==> src/rtl/cla_pipe_adder.sv <==
// Two-stage pipelined carry-lookahead adder with valid/ready handshake.
// Stage 1 registers bit generate/propagate and 4-bit group GG/GP terms.
// Stage 2 resolves group carries, then bit carries, and registers S/cout.
// Optional signed-overflow output is enabled by defining CLA_OVF_EN.
module cla_pipe_adder #(
    parameter int WIDTH = 16
) (
    input  logic             clk,
    input  logic             rst,
    input  logic             in_valid,
    output logic             in_ready,
    input  logic [WIDTH-1:0] a,
    input  logic [WIDTH-1:0] b,
    input  logic             in,
    output logic             out_valid,
    input  logic             out_ready,
    output logic [WIDTH-1:0] S,
    output logic             cout
`ifdef CLA_OVF_EN
    ,
    output logic             ovf
`endif
);

    localparam int NG = WIDTH / 4;

    // Stage-1 state
    logic             v1;
    logic [WIDTH-1:0] g1;
    logic [WIDTH-1:0] p1;
    logic [NG-1:0]    gg1;
    logic [NG-1:0]    gp1;
    logic             c1;

    // Stage-2 valid flag
    logic v2;

    // Combinational terms
    logic [WIDTH-1:0] g_in;
    logic [WIDTH-1:0] p_in;
    logic [NG-1:0]    gg_in;
    logic [NG-1:0]    gp_in;
    logic [WIDTH:0]   carry;
    logic [WIDTH-1:0] sum;
    logic             load1;
    logic             load2;

    // Handshake: stage 2 advances when empty or drained; stage 1 when empty or stage 2 advances
    always_comb begin
        load2     = !v2 || out_ready;
        load1     = !v1 || load2;
        in_ready  = !v1 || !v2 || out_ready;
        out_valid = v2;
    end

    // Bit and 4-bit group generate/propagate terms from the incoming operands
    always_comb begin
        g_in  = a & b;
        p_in  = a ^ b;
        gg_in = '0;
        gp_in = '0;
        for (int unsigned k = 0; k < NG; k++) begin
            gg_in[k] = g_in[4*k+3]
                     | (p_in[4*k+3] & g_in[4*k+2])
                     | (p_in[4*k+3] & p_in[4*k+2] & g_in[4*k+1])
                     | (p_in[4*k+3] & p_in[4*k+2] & p_in[4*k+1] & g_in[4*k]);
            gp_in[k] = &p_in[4*k +: 4];
        end
    end

    // Group carries from registered GG/GP, then bit carries within each group.
    // Scalar running carries keep the carry vector free of self-dependencies.
    always_comb begin
        logic gcar;
        logic rc;
        carry = '0;
        gcar  = c1;
        rc    = 1'b0;
        for (int unsigned k = 0; k < NG; k++) begin
            rc = gcar;
            for (int unsigned j = 0; j < 4; j++) begin
                carry[4*k+j] = rc;
                rc = g1[4*k+j] | (p1[4*k+j] & rc);
            end
            gcar = gg1[k] | (gp1[k] & gcar);
        end
        carry[WIDTH] = gcar;
        sum          = p1 ^ carry[WIDTH-1:0];
    end

    // Stage 1 register: capture G/P/GG/GP and carry-in on accept
    always_ff @(posedge clk or posedge rst) begin
        if (rst) begin
            v1  <= 1'b0;
            g1  <= '0;
            p1  <= '0;
            gg1 <= '0;
            gp1 <= '0;
            c1  <= 1'b0;
        end else if (load1) begin
            v1 <= in_valid;
            if (in_valid) begin
                g1  <= g_in;
                p1  <= p_in;
                gg1 <= gg_in;
                gp1 <= gp_in;
                c1  <= in;
            end
        end
    end

    // Stage 2 register: result holds while out_valid is high and out_ready is low
    always_ff @(posedge clk or posedge rst) begin
        if (rst) begin
            v2   <= 1'b0;
            S    <= '0;
            cout <= 1'b0;
`ifdef CLA_OVF_EN
            ovf  <= 1'b0;
`endif
        end else if (load2) begin
            v2 <= v1;
            if (v1) begin
                S    <= sum;
                cout <= carry[WIDTH];
`ifdef CLA_OVF_EN
                ovf  <= carry[WIDTH-1] ^ carry[WIDTH];
`endif
            end
        end
    end

endmodule

==> config.mk <==
export PLATFORM = ihp-sg13g2
export DESIGN_NAME = cla_pipe_adder
export DESIGN_NICKNAME = d
export VERILOG_FILES = /design/src/rtl/cla_pipe_adder.sv
export SDC_FILE = /design/constraint.sdc
export NUM_CORES = 1
export LEC_CHECK = 0
export BUFFER_PORTS_ARGS = -buffer_cell sg13g2_buf_2
export CORE_MARGIN = 25
export CORE_UTILIZATION = 56
export DETAILED_ROUTE_END_ITERATION = 6
export PLACE_DENSITY = 0.8
export SETUP_SLACK_MARGIN = 0.05
export SKIP_CTS_REPAIR_TIMING = 1
export SLEW_MARGIN = 20
export SYNTH_ARGS = -nofsm -noshare
export SYNTH_HDL_FRONTEND = slang
export SYNTH_SLANG_ARGS = --single-unit
==> constraint.sdc <==
create_clock -name clk -period 1.75 [get_ports clk]
set_input_delay 0.35 -clock clk [delete_from_list [all_inputs] [get_ports clk]]
set_output_delay 0.35 -clock clk [all_outputs]
set_load 0.02 [all_outputs]
==> ihp-sg13g2_excerpts/config.mk <==
# From ihp-sg13g2/config.mk (excerpt)
# A value set with ?= is a default, which the design's own settings replace.
export DONT_USE_CELLS += \
sg13g2_lgcp_1 \
sg13g2_sighold \
sg13g2_slgcp_1 \
sg13g2_dfrbp_2
export MIN_ROUTING_LAYER    ?= Metal2
export MAX_ROUTING_LAYER    ?= Metal5
==> ihp-sg13g2_excerpts/tech.lef <==
# From ihp-sg13g2/lef/sg13g2_tech.lef (excerpt)
LAYER Metal2
  TYPE ROUTING ;
  DIRECTION VERTICAL ;
  PITCH 0.48 ;
  WIDTH 0.20 ;
END Metal2
LAYER Metal3
  TYPE ROUTING ;
  DIRECTION HORIZONTAL ;
  PITCH 0.42 ;
  WIDTH 0.20 ;
END Metal3
LAYER Metal4
  TYPE ROUTING ;
  DIRECTION VERTICAL ;
  PITCH 0.48 ;
  WIDTH 0.20 ;
END Metal4
LAYER Metal5
  TYPE ROUTING ;
  DIRECTION HORIZONTAL ;
  PITCH 0.42 ;
  WIDTH 0.20 ;
END Metal5
# From ihp-sg13g2/lef/sg13g2_stdcell.lef (excerpt)
SITE CoreSite
  CLASS CORE ;
  SIZE 0.48 BY 3.78 ;
END CoreSite
==> ihp-sg13g2_excerpts/setRC.tcl <==
# From ihp-sg13g2/setRC.tcl (excerpt)
# kohm/um and pF/um, for estimates until the routed wires are extracted.
set_layer_rc -layer Metal2 -resistance 2.53519E-03 -capacitance 1.69121E-04
set_layer_rc -layer Metal3 -resistance 1.54329E-03 -capacitance 1.82832E-04
set_layer_rc -layer Metal4 -resistance 6.31424E-04 -capacitance 1.66454E-04
set_layer_rc -layer Metal5 -resistance 6.84051E-04 -capacitance 8.57431E-05
set_wire_rc -signal -resistance 2.07259E-03 -capacitance 1.73072E-04
set_wire_rc -clock -resistance 2.48603E-03 -capacitance 1.44812E-04
==> ihp-sg13g2_excerpts/cells.lib <==
/* Parts of the Liberty data used for synthesis and timing (excerpt, values as in the source).
   Cells: for some kinds of gate, the type with the most instances after synthesis (run 1). It also
   covers part of the worst setup path after layout (run 1). Delay tables are given for some arcs of
   that path, cut to the rows and columns near its slews and loads. Where several tables fit an
   arc's edges, the slowest sets its delay; tables that set no delay on this path are left out. The
   other tables are samples, cut to their first index points. Everything else is left out. */
/* ihp-sg13g2/lib/sg13g2_stdcell_typ_1p20V_25C.lib */
library (sg13g2_stdcell_typ_1p20V_25C) {
  delay_model : table_lookup;
  capacitive_load_unit (1,pf);
  leakage_power_unit : "1pW";
  time_unit : "1ns";
  voltage_unit : "1V";
  input_threshold_pct_fall : 50;
  input_threshold_pct_rise : 50;
  nom_temperature : 25;
  nom_voltage : 1.2;
  output_threshold_pct_fall : 50;
  output_threshold_pct_rise : 50;
  slew_lower_threshold_pct_fall : 20;
  slew_lower_threshold_pct_rise : 20;
  slew_upper_threshold_pct_fall : 80;
  slew_upper_threshold_pct_rise : 80;
  operating_conditions (sg13g2_stdcell_typ_1p20V_25C) {
    process : 1;
    temperature : 25;
    voltage : 1.2;
  }
  power_lut_template (POWER_7x7ds1) {
    variable_1 : input_transition_time;
    variable_2 : total_output_net_capacitance;
  }
  lu_table_template (TIMING_DELAY_7x7ds1) {
    variable_1 : input_net_transition;
    variable_2 : total_output_net_capacitance;
  }
  power_lut_template (passive_POWER_7x1ds1) {
    variable_1 : input_transition_time;
  }
  cell (sg13g2_a21oi_1) {
    area : 9.072;
    cell_leakage_power : 114.477;
    pin (Y) {
      direction : "output";
      function : "!((A1*A2)+B1)";
      max_capacitance : 0.3;
    }
    pin (A1) {
      direction : "input";
      capacitance : 0.00301392;
    }
    pin (A2) {
      direction : "input";
      capacitance : 0.00304949;
    }
    pin (B1) {
      direction : "input";
      capacitance : 0.00287829;
    }
  }
  cell (sg13g2_buf_1) {
    area : 7.2576;
    pin (X) {
      direction : "output";
      function : "A";
      max_capacitance : 0.3;
      timing () {
        related_pin : "A";
        timing_sense : positive_unate;
        timing_type : combinational;
        cell_rise (TIMING_DELAY_7x7ds1) {
          index_1 ("0.0966, 0.174, 0.3294");
          index_2 ("0.001, 0.0234, 0.039, 0.0648");
          values ( \
            "0.0829743, 0.149228, 0.192875, 0.26469", \
            "0.103788, 0.170779, 0.214343, 0.286279", \
            "0.132908, 0.202704, 0.246186, 0.317797" \
          );
        }
      }
    }
    pin (A) {
      direction : "input";
      capacitance : 0.00226339;
    }
  }
  cell (sg13g2_dfrbpq_1) {
    area : 48.9888;
    cell_leakage_power : 510.516;
    pin (Q) {
      direction : "output";
      function : "IQ";
      max_capacitance : 0.3;
      timing () {
        related_pin : "CLK";
        timing_sense : non_unate;
        timing_type : rising_edge;
        cell_rise (TIMING_DELAY_7x7ds1) {
          index_1 ("0.0186, 0.0966");
          index_2 ("0.001, 0.0234");
          values ( \
            "0.156312, 0.221556", \
            "0.193883, 0.259702" \
          );
        }
      }
    }
    pin (CLK) {
      direction : "input";
      capacitance : 0.00276968;
      internal_power () {
        rise_power (passive_POWER_7x1ds1) {
          index_1 ("0.0186, 0.0966");
          values ( \
            "0.0110468, 0.0106605" \
          );
        }
      }
    }
    pin (D) {
      direction : "input";
      capacitance : 0.00141962;
    }
    pin (RESET_B) {
      direction : "input";
      capacitance : 0.00508666;
    }
    ff (IQ,IQN) {
      clear : "RESET_B'";
      clocked_on : "CLK";
      next_state : "D";
    }
  }
  cell (sg13g2_nand2_1) {
    area : 7.2576;
    cell_leakage_power : 81.2456;
    pin (Y) {
      direction : "output";
      function : "!(A*B)";
      max_capacitance : 0.3;
      timing () {
        related_pin : "B";
        timing_sense : negative_unate;
        timing_type : combinational;
        cell_fall (TIMING_DELAY_7x7ds1) {
          index_1 ("0.0186, 0.0966, 0.174, 0.3294");
          index_2 ("0.001, 0.0234");
          values ( \
            "0.0350609, 0.128175", \
            "0.0596944, 0.16506", \
            "0.0739712, 0.196359", \
            "0.0923331, 0.247586" \
          );
        }
      }
    }
    pin (A) {
      direction : "input";
      capacitance : 0.00288593;
    }
    pin (B) {
      direction : "input";
      capacitance : 0.00297812;
    }
  }
  cell (sg13g2_nand2_2) {
    area : 10.8864;
    pin (Y) {
      direction : "output";
      function : "!(A*B)";
      max_capacitance : 0.6;
      timing () {
        related_pin : "B";
        timing_sense : negative_unate;
        timing_type : combinational;
        cell_rise (TIMING_DELAY_7x7ds1) {
          index_1 ("0.0186, 0.0966, 0.174, 0.3294");
          index_2 ("0.001, 0.0468, 0.078");
          values ( \
            "0.0246127, 0.0903247, 0.133784", \
            "0.0487727, 0.133504, 0.17829", \
            "0.0611994, 0.168046, 0.21761", \
            "0.0776601, 0.22231, 0.28416" \
          );
        }
      }
    }
    pin (A) {
      direction : "input";
      capacitance : 0.00559162;
    }
    pin (B) {
      direction : "input";
      capacitance : 0.00571313;
    }
  }
  cell (sg13g2_nand3b_1) {
    area : 12.7008;
    pin (Y) {
      direction : "output";
      function : "!(!A_N*B*C)";
      max_capacitance : 0.3;
      timing () {
        related_pin : "C";
        timing_sense : negative_unate;
        timing_type : combinational;
        cell_fall (TIMING_DELAY_7x7ds1) {
          index_1 ("0.0186, 0.0966");
          index_2 ("0.001, 0.0234");
          values ( \
            "0.0602347, 0.196311", \
            "0.0852217, 0.226951" \
          );
        }
      }
    }
    pin (A_N) {
      direction : "input";
      capacitance : 0.00222256;
    }
    pin (B) {
      direction : "input";
      capacitance : 0.00297309;
    }
    pin (C) {
      direction : "input";
      capacitance : 0.00298984;
    }
  }
  cell (sg13g2_o21ai_1) {
    area : 9.072;
    cell_leakage_power : 126.64;
    pin (Y) {
      direction : "output";
      function : "!((A1+A2)*B1)";
      max_capacitance : 0.3;
      timing () {
        related_pin : "B1";
        timing_sense : negative_unate;
        timing_type : combinational;
        when : "(!A1 * A2)";
        cell_rise (TIMING_DELAY_7x7ds1) {
          index_1 ("0.0186, 0.0966");
          index_2 ("0.001, 0.0234");
          values ( \
            "0.0262113, 0.103863", \
            "0.049992, 0.147256" \
          );
        }
      }
      internal_power () {
        related_pin : "B1";
        rise_power (POWER_7x7ds1) {
          index_1 ("0.0186, 0.0966");
          index_2 ("0.001, 0.0234");
          values ( \
            "0.00172614, 0.00224959", \
            "0.00156982, 0.00200902" \
          );
        }
      }
    }
    pin (A1) {
      direction : "input";
      capacitance : 0.00337155;
    }
    pin (A2) {
      direction : "input";
      capacitance : 0.0033406;
    }
    pin (B1) {
      direction : "input";
      capacitance : 0.00320963;
    }
  }
  cell (sg13g2_xnor2_1) {
    area : 14.5152;
    cell_leakage_power : 194.767;
    pin (Y) {
      direction : "output";
      function : "!(A^B)";
      max_capacitance : 0.3;
    }
    pin (A) {
      direction : "input";
      capacitance : 0.00562179;
    }
    pin (B) {
      direction : "input";
      capacitance : 0.00508831;
    }
  }
}
* Word-level counts from Yosys, hierarchy flattened *
Cells that the tools add are included.

cells by class
  multiply operators = 0
  bitwise gates (word level) = 67
  $lt $le $gt $ge = 0
  mux-type cells = 0
  add/subtract/negate cells = 0
  shifts and indexed selects = 0
  equal/unequal tests = 0
  reductions and logical operators = 12
  divide/modulo/power cells = 0

operators by type and width
  operator             number
  1-bit bitwise AND    36
  16-bit bitwise XOR   2
  1-bit bitwise OR     28
  16-bit bitwise AND   1
  4-bit AND reduction  4
  1-bit logical OR     4
  2-bit AND reduction  2
  1-bit zero test      2

word-level totals
  bits in latches = 0
  bits in read-only memories = 0
  register bits after elaboration = 59
  output and inout port bits = 19
  memories kept = 0
  word-level logic and storage cells = 88
  RAM bits = 0
  input port bits = 37

* Depth between registers and ports, before layout *
Gate-level depths: netlist (run 1).

  depth in word-level cells = 13
  depth in mapped cells = 6
  gate-level depth less buffers = 5

* Worst setup path after synthesis (run 1) *
OpenSTA, ideal clock, no wires.

  path kind = input-to-reg
  start point = input port out_ready
  end point = register c1
  setup time = 0.123 ns
  setup slack = 0.594 ns
  arrival time = 1.033 ns
  required time = 1.627 ns
  cell stages on the path = 5
  path buffers = 2
  cells stage by stage = nand3b_1 > nand2_2 > buf_8 > buf_16 > mux2_2

on the way
  word-level cells in the longest chain between the ends = 3

RTL lines
  item                           RTL line  source
  from (decl)                    16        input logic out_ready,
  1-bit logical OR               50        load2 = !v2 || out_ready;
  1-bit logical OR               51        load1 = !v1 || load2;
  2-bit AND reduction (no line)  --
  to (signal assigned)           107       c1 <= in;
  to (decl)                      33        logic c1;

No other way between the ends.
A chain may end at the register's enable or synchronous reset.

* Worst setup path after layout (run 1) *
  start point = register v1
  end point = register g1[4]

on the way
  word-level cells in the longest chain between the ends = 3

RTL lines
  item                           RTL line  source
  from (decl)                    28        logic v1;
  from (signal assigned)         101       v1 <= in_valid;
  1-bit zero test                51
  1-bit logical OR               51
  2-bit AND reduction (no line)  --
  to (signal assigned)           103       g1 <= g_in;
  to (decl)                      29        logic [WIDTH-1:0] g1;

No other way between the ends.

* Cells and area after synthesis (run 1), for the excerpt's cell types *
instances and area
  library cell      number  total area (sq um)
  dfrbpq_1          56      2743.4
  o21ai_1           45      408.2
  nand2_1           43      312.1
  xnor2_1           14      203.2
  a21oi_1           12      108.9
  nand3b_1          3       38.1
  nand2_2           2       21.8
  other types (24)  114     1469.6
  all cells         289     5305.2

* Slew, load and delay along the final worst setup path (run 1) *
With extracted wires. A load is pins plus wire; the timer also models wire resistance, so a delay can differ from the table's value at that load.

start of the path
  path kind = reg-to-reg
  launch clock arrival = 0.2239 ns

arc by arc
  library cell  arc       edges         wire delay to the input (ns)  input transition (ns)  fanout  load capacitance (pF)  cell delay (ns)
  dfrbpq_1      CLK to Q  rise to rise  0.0000                        0.0463                 4       0.0139                 0.2072
  nand3b_1      C to Y    rise to fall  0.0001                        0.0648                 3       0.0142                 0.1568
  nand2_2       B to Y    fall to rise  0.0002                        0.1399                 8       0.0441                 0.1462
  buf_1         A to X    rise to rise  0.0011                        0.1240                 8       0.0397                 0.2021
  buf_1         A to X    rise to rise  0.0002                        0.1670                 7       0.0300                 0.1872
  nand2_1       B to Y    rise to fall  0.0003                        0.1288                 1       0.0060                 0.0907
  o21ai_1       B1 to Y   fall to rise  0.0000                        0.0561                 1       0.0022                 0.0421

end of the path
  arrival time = 1.2582 ns
  required time = 1.8536 ns
  setup slack = 0.5954 ns

==> results.md, run 1 <==
- Final Wtd Congestion: 0.506
- Netlist Area Pre-Place: 5310 um2
- Routed WL: 8710 um
- CP Capture Type: register
- Synth Net Count: 326
- Clock Sinks: 56
- CTS clock-pin slew for the worst setup and hold paths: 0.05 ns
- GRT overflow: 0
- Post-route cell area: 5880 um2
- Cells after synthesis: 289
- Final cycle utilization of the critical path: 66.0%
- Dominant cells by area after synthesis: dfrbpq_1, o21ai_1, nand2_1
- Initial core utilization: 58.2%
- Reg2reg path depth: 6
- Drt drc: 0
- Critical Path RT: 1.85 ns
- Sequential area share after synthesis: 51.7%
- Hold WC Path Type: reg -> reg
- Num CTS Buffers: 9
- Storage element area: 2740 um2
- Clock insertion delay at the later pin of the skew report: 0.23 ns
- Worst VDD drop: 4780 uV
- Initial DRC Count: 131
- Final nets: 409
- I/O pin count: 56
- Layout Skew: 0.00503 ns
- Ratio of cells with drive above 1 in the final layout: 22.4%
- Initial antenna violation count: 0
- Crit Path Class: reg -> reg
- Height of the die: 147 um
- First-pass GRT wire length: 14,000 um
- Area of the multi-input gates: 2230 um2
- Pins over their fanout limit: 0
- Horizontal die dimension: 147 um
- Critical Path AT: 1.26 ns
- Synth top area share: 51.7%
- Metal4 Routed Length: 208 um
- Ys Warns: 1
- Site Rows: 25
- WHS Path Cells: 2
- Mean area per synthesized cell: 18.4 um2
- Maxcap violations: 0
- Layout Area Growth over Synthesis: 10.8%
- Fillers: 479
- Commonest non-fill, non-tap cell in the layout: buf_2
- CP Max Fanout: 8
- Post-placement setup slack: 0.389 ns
- Drt pass-1 iters: 5
- Via/cell ratio: 5.96
- Most frequent cells in the layout: buf_2, dfrbpq_1, o21ai_1
- Status: finished clean
- Count of final max-slew check failures: 0
- DR WL Metal3: 3850 um
- Top cell type by total area after synthesis: dfrbpq_1
- Total number of vias: 2,206
- Setup ws final: 0.595 ns
- Fmax: 866 MHz
- Relative slew slack: 91.0%
- Worst Tran Pin Value: 0.227 ns
- Root buf cell: buf_4
- Top_reg_cell synth: dfrbpq_1
- Detailed-route wire length per cell: 23.5 um
- Number of global-route vias before repair: 2,270
- Final Setup Violations: 0
- Final hold vios: 0
- Placed instance area: 5750 um2
- Metal2 wire length: 4650 um
- Core Box Area: 9120 um2
- Minimum clock period: 1.15 ns
- Final HPWL DP: 7310 um
- Non-filler cells, final: 370
- PwrDens: 549 nW/um2
- Post-Place Cells: 361
- Clk buf depth: 2
- RSZ-0062 raised after global routing: false
- Htree depth: 3
- Static Leak: 232 nW
- #FFs+latches synth: 56
- Antenna cells: 0
- Kind of start point of the critical path: register
- CTS tree: done
- Die ar.: 21,700 um2
- Antenna viol nets, final: 0
- All-layer global routing usage: 5.70%
- Yosys cell types: 31
- Well-Tap Cells: 0
- Total negative slack: 0 ns
- Largest net degree at the start of global routing: 9
- Port bufs: 55
final timing paths:
path | startpoint | slack [ns] | endpoint
max | v1$_DFFE_PP0P_ | 0.60 | g1[4]$_DFFE_PP0P_
min | S[7]$_DFFE_PP0P_ | 0.28 | S[7]$_DFFE_PP0P_
max reg2reg | v1$_DFFE_PP0P_ | 0.60 | g1[4]$_DFFE_PP0P_
min reg2reg | S[7]$_DFFE_PP0P_ | 0.28 | S[7]$_DFFE_PP0P_
max in group asynchronous | rst | 0.86 | S[7]$_DFFE_PP0P_
min in group asynchronous | rst | 0.46 | gg1[3]$_DFFE_PP0P_
logic make-up (layout without fill, tap and decap cells):
logic type,Yosys count,count (layout),synth area share (%)
flops,56,56,51.7
compound gates,70,70,12.9
xor+xnor,27,27,7.39
mux,14,14,4.99
simple gates,99,99,16.7
buf+inv,23,104,6.33
cell usage after synthesis (6+ instances only):
| library cell | n |
|---|---|
| a21o_1 | 6 |
| a21oi_1 | 12 |
| buf_8 | 6 |
| dfrbpq_1 | 56 |
| inv_1 | 12 |
| mux2_1 | 8 |
| mux2_2 | 6 |
| nand2_1 | 43 |
| nand2b_1 | 6 |
| nand4_1 | 7 |
| nor2_1 | 9 |
| o21ai_1 | 45 |
| or2_1 | 8 |
| xnor2_1 | 14 |
| xor2_1 | 13 |
critical path, stage by stage, from the launching register on:
cell	delay (ns)
dfrbpq_1	0.21
nand3b_1	0.16
nand2_2	0.15
buf_1	0.20
buf_1	0.19
nand2_1	0.09
o21ai_1	0.04
final cells by class:
cell class / count / share of cell area (%)
clock buffers: 9 / 2.22
inverters: 12 / 1.11
multi-input cells: 210 / 37.9
flip-flops and latches: 56 / 46.7
repair buffers: 83 / 12.1
report_power, final:
group,switching [mW],internal [mW]
Sequential,0.110,2.05
Clock,0.244,0.190
Combinational,0.342,0.288
per-layer routing:
metal   up-vias  track usage [%]  part of all wire, %
Metal4        0                0                  2.4
Metal2      951             14.4                   53
Metal3       54             9.01                   44
Metal1     1201                -                    -
Metal5        -                0                    0
metrics by stage:
| stage | hold slack (ns) | utilization (%) | power [mW] |
|---|---|---|---|
| after CTS | 0.280 | 64.5 | 3.26 |
| final | 0.284 | 64.5 | 3.23 |
| after detailed placement | 0.274 | 63.0 | 2.83 |
| after floorplan | 0.262 | - | 2.60 |
| after global placement | 0.270 | 63.0 | 2.81 |
| after global routing | 0.265 | 64.5 | 3.39 |
state kept, by name, summed over array words and instances, names as in the netlist, 4 cells and up:
register	cells
g1	12
gg1	4
gp1	4
S	16
p1	16
Power figures use the tool's default switching activity.
==> inputs of run 2 (changes only) <==
==> constraint.sdc (replaced) <==
create_clock -name clk -period 1.1 [get_ports clk]
set_input_delay 0.22 -clock clk [delete_from_list [all_inputs] [get_ports clk]]
set_output_delay 0.22 -clock clk [all_outputs]
set_load 0.02 [all_outputs]
==> run 2 against run 1 <==
Net effect:
- cell count rose by 4.3%
- critical endpoint is now in_ready
- utilization increased by 2.1 points
- die area unchanged
- via count grew 1.0%
- total power grew 64%
- hold slack worse by 0.12 ns
- clock-buffer cell count up 7
- critical path type is now reg -> out
- non-clock buffer count increased by 9
- clock skew decreased by 0.0012 ns
- sequential share of layout area down 1.4 points
==> results.md, run 2 (synthesized netlist as in run 1, its figures left out) <==
- PwrDens: 872 nW/um2
- Initial antenna violation count: 0
- Critical Path RT: 0.88 ns
- Crit Path Class: reg -> out
- CTS tree: done
- Post-placement setup slack: 0.0309 ns
- CP Capture Type: output pin
- Minimum clock period: 0.985 ns
- Final cycle utilization of the critical path: 89.6%
- Pint: 4.13 mW
- Metal2 wire length: 5210 um
- Layout Skew: 0.00381 ns
- Non-filler cells, final: 386
- R2R Path Start: v1$_DFFE_PP0P_
- Count of final max-slew check failures: 0
- DR WL Metal3: 3970 um
- Largest net degree at the start of global routing: 9
- Area of the multi-input gates: 2230 um2
- Sw Pwr: 1.17 mW
- Final Wtd Congestion: 0.500
- WHS Path Cells: 3
- Die ar.: 21,700 um2
- Slowest CP cell: dfrbpq_2
- Worst R2R End: gp1[2]$_DFFE_PP0P_
- Htree depth: 3
- Clock insertion delay at the later pin of the skew report: 0.24 ns
- GRT overflow: 0
- First-pass GRT wire length: 14,400 um
- CP Max Fanout: 4
- Total number of vias: 2,228
- Largest regs: S (16), p1 (16), g1 (12)
- Kind of start point of the critical path: register
- Port bufs: 55
- Critical Path AT: 0.77 ns
- Root buf cell: buf_4
- Commonest non-fill, non-tap cell in the layout: buf_2
- Final HPWL DP: 7410 um
- CTS clock-pin slew for the worst setup and hold paths: 0.05 ns
- Maxcap violations: 0
- Fmax: 1010 MHz
- Sw Share: 22.1%
- Status: finished clean
- RSZ-0062 raised after global routing: false
- Worst VDD drop: 14,400 uV
- Well-Tap Cells: 0
- Core Box Area: 9120 um2
- Total negative slack: 0 ns
- Tot Pwr: 5.30 mW
- Worst path max stage delay: 0.20 ns
- Clk buf depth: 2
- Ratio of cells with drive above 1 in the final layout: 24.6%
- Reg2reg path depth: 7
- Initial DRC Count: 130
- Pins over their fanout limit: 0
- I/O pin count: 56
- Final nets: 418
- Most frequent cells in the layout: buf_2, dfrbpq_1, o21ai_1
- Via/cell ratio: 5.77
- Layout Area Growth over Synthesis: 14.5%
- Placed instance area: 5840 um2
- Height of the die: 147 um
- Antenna cells: 0
- Setup ws final: 0.115 ns
- Num CTS Buffers: 9
- Hold path startpoint: a[14]
- Hold path endpoint: g1[14]$_DFFE_PP0P_
- Fillers: 445
- Site Rows: 25
- All-layer global routing usage: 5.95%
- Static Leak: 229 nW
- Drt pass-1 iters: 5
- Storage element area: 2750 um2
- Horizontal die dimension: 147 um
- Post-route cell area: 6070 um2
- Clock Sinks: 56
- Metal4 Routed Length: 94 um
- Final hold vios: 0
- Routed WL: 9280 um
- Initial core utilization: 58.2%
- Combinational Power Share: 19.8%
- Detailed-route wire length per cell: 24.0 um
- R2r setup slk: 0.12 ns
- Clk pwr share: 15.2%
- Relative slew slack: 90.7%
- Worst Tran Pin Value: 0.233 ns
- Drt drc: 0
- Antenna viol nets, final: 0
- Post-Place Cells: 364
- Critical Path, Cell by Cell: nand3b_1 > buf_1 > buf_2
- Final Setup Violations: 0
- Hold WC Path Type: in -> reg
- Number of global-route vias before repair: 2,301
- Reg power frac: 65.0%
run 2: worst max path at each step:
stage                        start           endpoint  slack [ns]
finish              v1$_DFFE_PP0P_           in_ready        0.11
global route        c1$_DFFE_PP0P_   S[3]$_DFFE_PP0P_        0.05
CTS                 v1$_DFFE_PP0P_           in_ready         0.1
detailed placement       out_ready  g1[5]$_DFFE_PP0P_        0.03
global placement         out_ready  p1[7]$_DFFE_PP0P_        0.06
floorplan                out_ready     c1$_DFFE_PP0P_        0.07
run 2: per-stage QoR:
stage / utilization (%) / hold WS [ns]
2_1_floorplan: - / 0.262
3_3_place_gp: 64.1 / 0.271
3_5_place_dp: 64.1 / 0.275
4_1_cts: 66.1 / 0.161
5_1_grt: 66.6 / 0.152
6_report: 66.6 / 0.167
run 2: worst max-delay path: cells and delay by family (launching register included):
kind	cells	cell delay, ns
buf+inv	2	0.21
flops	1	0.20
simple gates	1	0.12
run 2: routing by layer:
layer	track usage, %	vias to the layer above	part of all wire, %
Metal1	-	1228	-
Metal2	15.0	976	56
Metal3	9.42	24	43
Metal4	0	0	1.0
Metal5	0	-	0
run 2: cell type report:
type / instances / area share, %
Sequential cell: 56 / 45.3
Multi-Input combinational cell: 210 / 36.6
Timing Repair Buffer: 92 / 14.0
Clock buffer: 16 / 2.99
Inverter: 12 / 1.11
run 2: power by group through the flow:
stage          clock network (mW)  registers [mW]  logic, mW
4_1_cts                     0.823            3.44       1.06
6_report                    0.806            3.44       1.05
5_1_grt                     0.899            3.48       1.17
3_3_place_gp                    0            3.47       1.02
3_5_place_dp                    0            3.48       1.05
2_1_floorplan                   0            3.56      0.575
==> inputs of run 3 (changes only) <==
--- a/config.mk
+++ b/config.mk
@@ -6,6 +6,7 @@
 export NUM_CORES = 1
 export LEC_CHECK = 0
 export BUFFER_PORTS_ARGS = -buffer_cell sg13g2_buf_2
+export CORE_ASPECT_RATIO = 1.25
 export CORE_MARGIN = 25
 export CORE_UTILIZATION = 56
 export DETAILED_ROUTE_END_ITERATION = 6
==> run 3 against run 2 <==
Net effect:
- global-route usage shrank 0.36 points
- combinational power is essentially flat
- total power shrank 0.51%
- highest routed layer unchanged
==> results.md, run 3 (synthesized netlist as in run 1, its figures left out) <==
- Horizontal die dimension: 137 um
- Final nets: 416
- Antenna cells: 0
- Root buf cell: buf_4
- Fmax: 1020 MHz
- CTS tree: done
- R2r setup slk: 0.13 ns
- Maxcap violations: 0
- CTS clock-pin slew for the worst setup and hold paths: 0.05 ns
- Initial antenna violation count: 0
- Ratio of cells with drive above 1 in the final layout: 25.0%
- Metal4 Routed Length: 223 um
- All-layer global routing usage: 5.59%
- Clk pwr share: 15.0%
- Drt drc: 0
- Total number of vias: 2,214
- Most frequent cells in the layout: buf_2, dfrbpq_1, o21ai_1
- Largest regs: S (16), p1 (16), g1 (12)
- Height of the die: 159 um
- Critical Path AT: 0.76 ns
- Worst VDD drop: 8740 uV
- Count of final max-slew check failures: 0
- Tot Pwr: 5.27 mW
- Htree depth: 3
- Worst Tran Pin Value: 0.223 ns
- Die ar.: 21,800 um2
- Well-Tap Cells: 0
- PwrDens: 865 nW/um2
- Detailed-route wire length per cell: 22.9 um
- GRT overflow: 0
- Top layer reached by signal wires: Metal4
- Number of global-route vias before repair: 2,183
- Final Setup Violations: 0
- Final HPWL DP: 7240 um
- RSZ-0062 raised after global routing: true
- Sw Pwr: 1.14 mW
- Reg power frac: 65.2%
- Clk buf depth: 2
- CP Capture Type: output pin
- Clock insertion delay at the later pin of the skew report: 0.24 ns
- Site Rows: 28
- Total negative slack: 0 ns
- Static Leak: 226 nW
- Antenna viol nets, final: 0
- Drt pass-1 iters: 4
- Port bufs: 55
- Final Wtd Congestion: 0.500
- Minimum clock period: 0.981 ns
- Layout Skew: 0.00353 ns
- Post-layout utilization of the core: 66.7%
- Worst R2R End: g1[13]$_DFFE_PP0P_
- Kind of start point of the critical path: register
- Status: finished clean
- Pins over their fanout limit: 0
- Reg2reg path depth: 6
- Core Box Area: 9140 um2
- Initial DRC Count: 90
- Via/cell ratio: 5.77
- Hold WC Path Type: in -> reg
- Largest net degree at the start of global routing: 9
- Final cycle utilization of the critical path: 89.2%
- Layout Area Growth over Synthesis: 14.9%
- Metal2 wire length: 5160 um
- First-pass GRT wire length: 13,800 um
- DR WL Metal3: 3400 um
- Combinational Power Share: 19.8%
- Crit Path Class: reg -> out
- Initial core utilization: 58.0%
- Crit path to: in_ready
- Final hold vios: 0
- Relative slew slack: 91.1%
- R2R Path Start: v1$_DFFE_PP0P_
- I/O pin count: 56
- Clock Sinks: 56
- Commonest non-fill, non-tap cell in the layout: buf_2
- Pint: 4.13 mW
- Routed WL: 8780 um
- CP Max Fanout: 4
- Num CTS Buffers: 9
- Sw Share: 21.6%
- CP startpoint: v1$_DFFE_PP0P_
- Critical Path RT: 0.88 ns
[run 3: per-layer routing]
metal,track usage (%),up-vias
Metal5,0,-
Metal4,0.0409,0
Metal1,-,1219
Metal2,15.7,964
Metal3,7.57,31
[run 3: critical path, stage by stage (launching register included)]
cell	delay, ns
dfrbpq_2	0.20
nand3b_1	0.13
buf_2	0.12
buf_8	0.08
[run 3: final cells by class]
cell class              count  area [um2]
clock buffers              16         181
fillers                   454        3050
flip-flops and latches     56        2750
inverters                  12        67.1
multi-input cells         210        2230
repair buffers             90         867
[run 3: worst min path at each step]
stage               slack (ns)                end  depth (start not counted)               from
floorplan                 0.26  g1[2]$_DFFE_PP0P_                          2  g1[2]$_DFFE_PP0P_
CTS                       0.14     v1$_DFFE_PP0P_                          2           in_valid
global placement          0.27  S[12]$_DFFE_PP0P_                          2  S[12]$_DFFE_PP0P_
detailed placement        0.27  S[11]$_DFFE_PP0P_                          2  S[11]$_DFFE_PP0P_
finish                    0.15     v1$_DFFE_PP0P_                          2           in_valid
global route              0.14     v1$_DFFE_PP0P_                          2           in_valid
[run 3: metrics by stage]
stage	area [um2]	instances	hold slack (ns)	setup slack, ns
6_report	6100	384	0.152	0.119
2_1_floorplan	5310	289	0.262	0.0745
3_5_place_dp	5850	364	0.275	0.0204
3_3_place_gp	5850	364	0.269	0.0556
5_1_grt	6100	384	0.140	0.0357
4_1_cts	6030	380	0.144	0.0908
[run 3: power by group through the flow]
stage	clock (mW)	sequential (mW)	combinational (mW)
2_1_floorplan	0	3.56	0.575
3_3_place_gp	0	3.47	1.01
3_5_place_dp	0	3.48	1.04
4_1_cts	0.815	3.44	1.04
5_1_grt	0.888	3.47	1.15
6_report	0.789	3.44	1.04
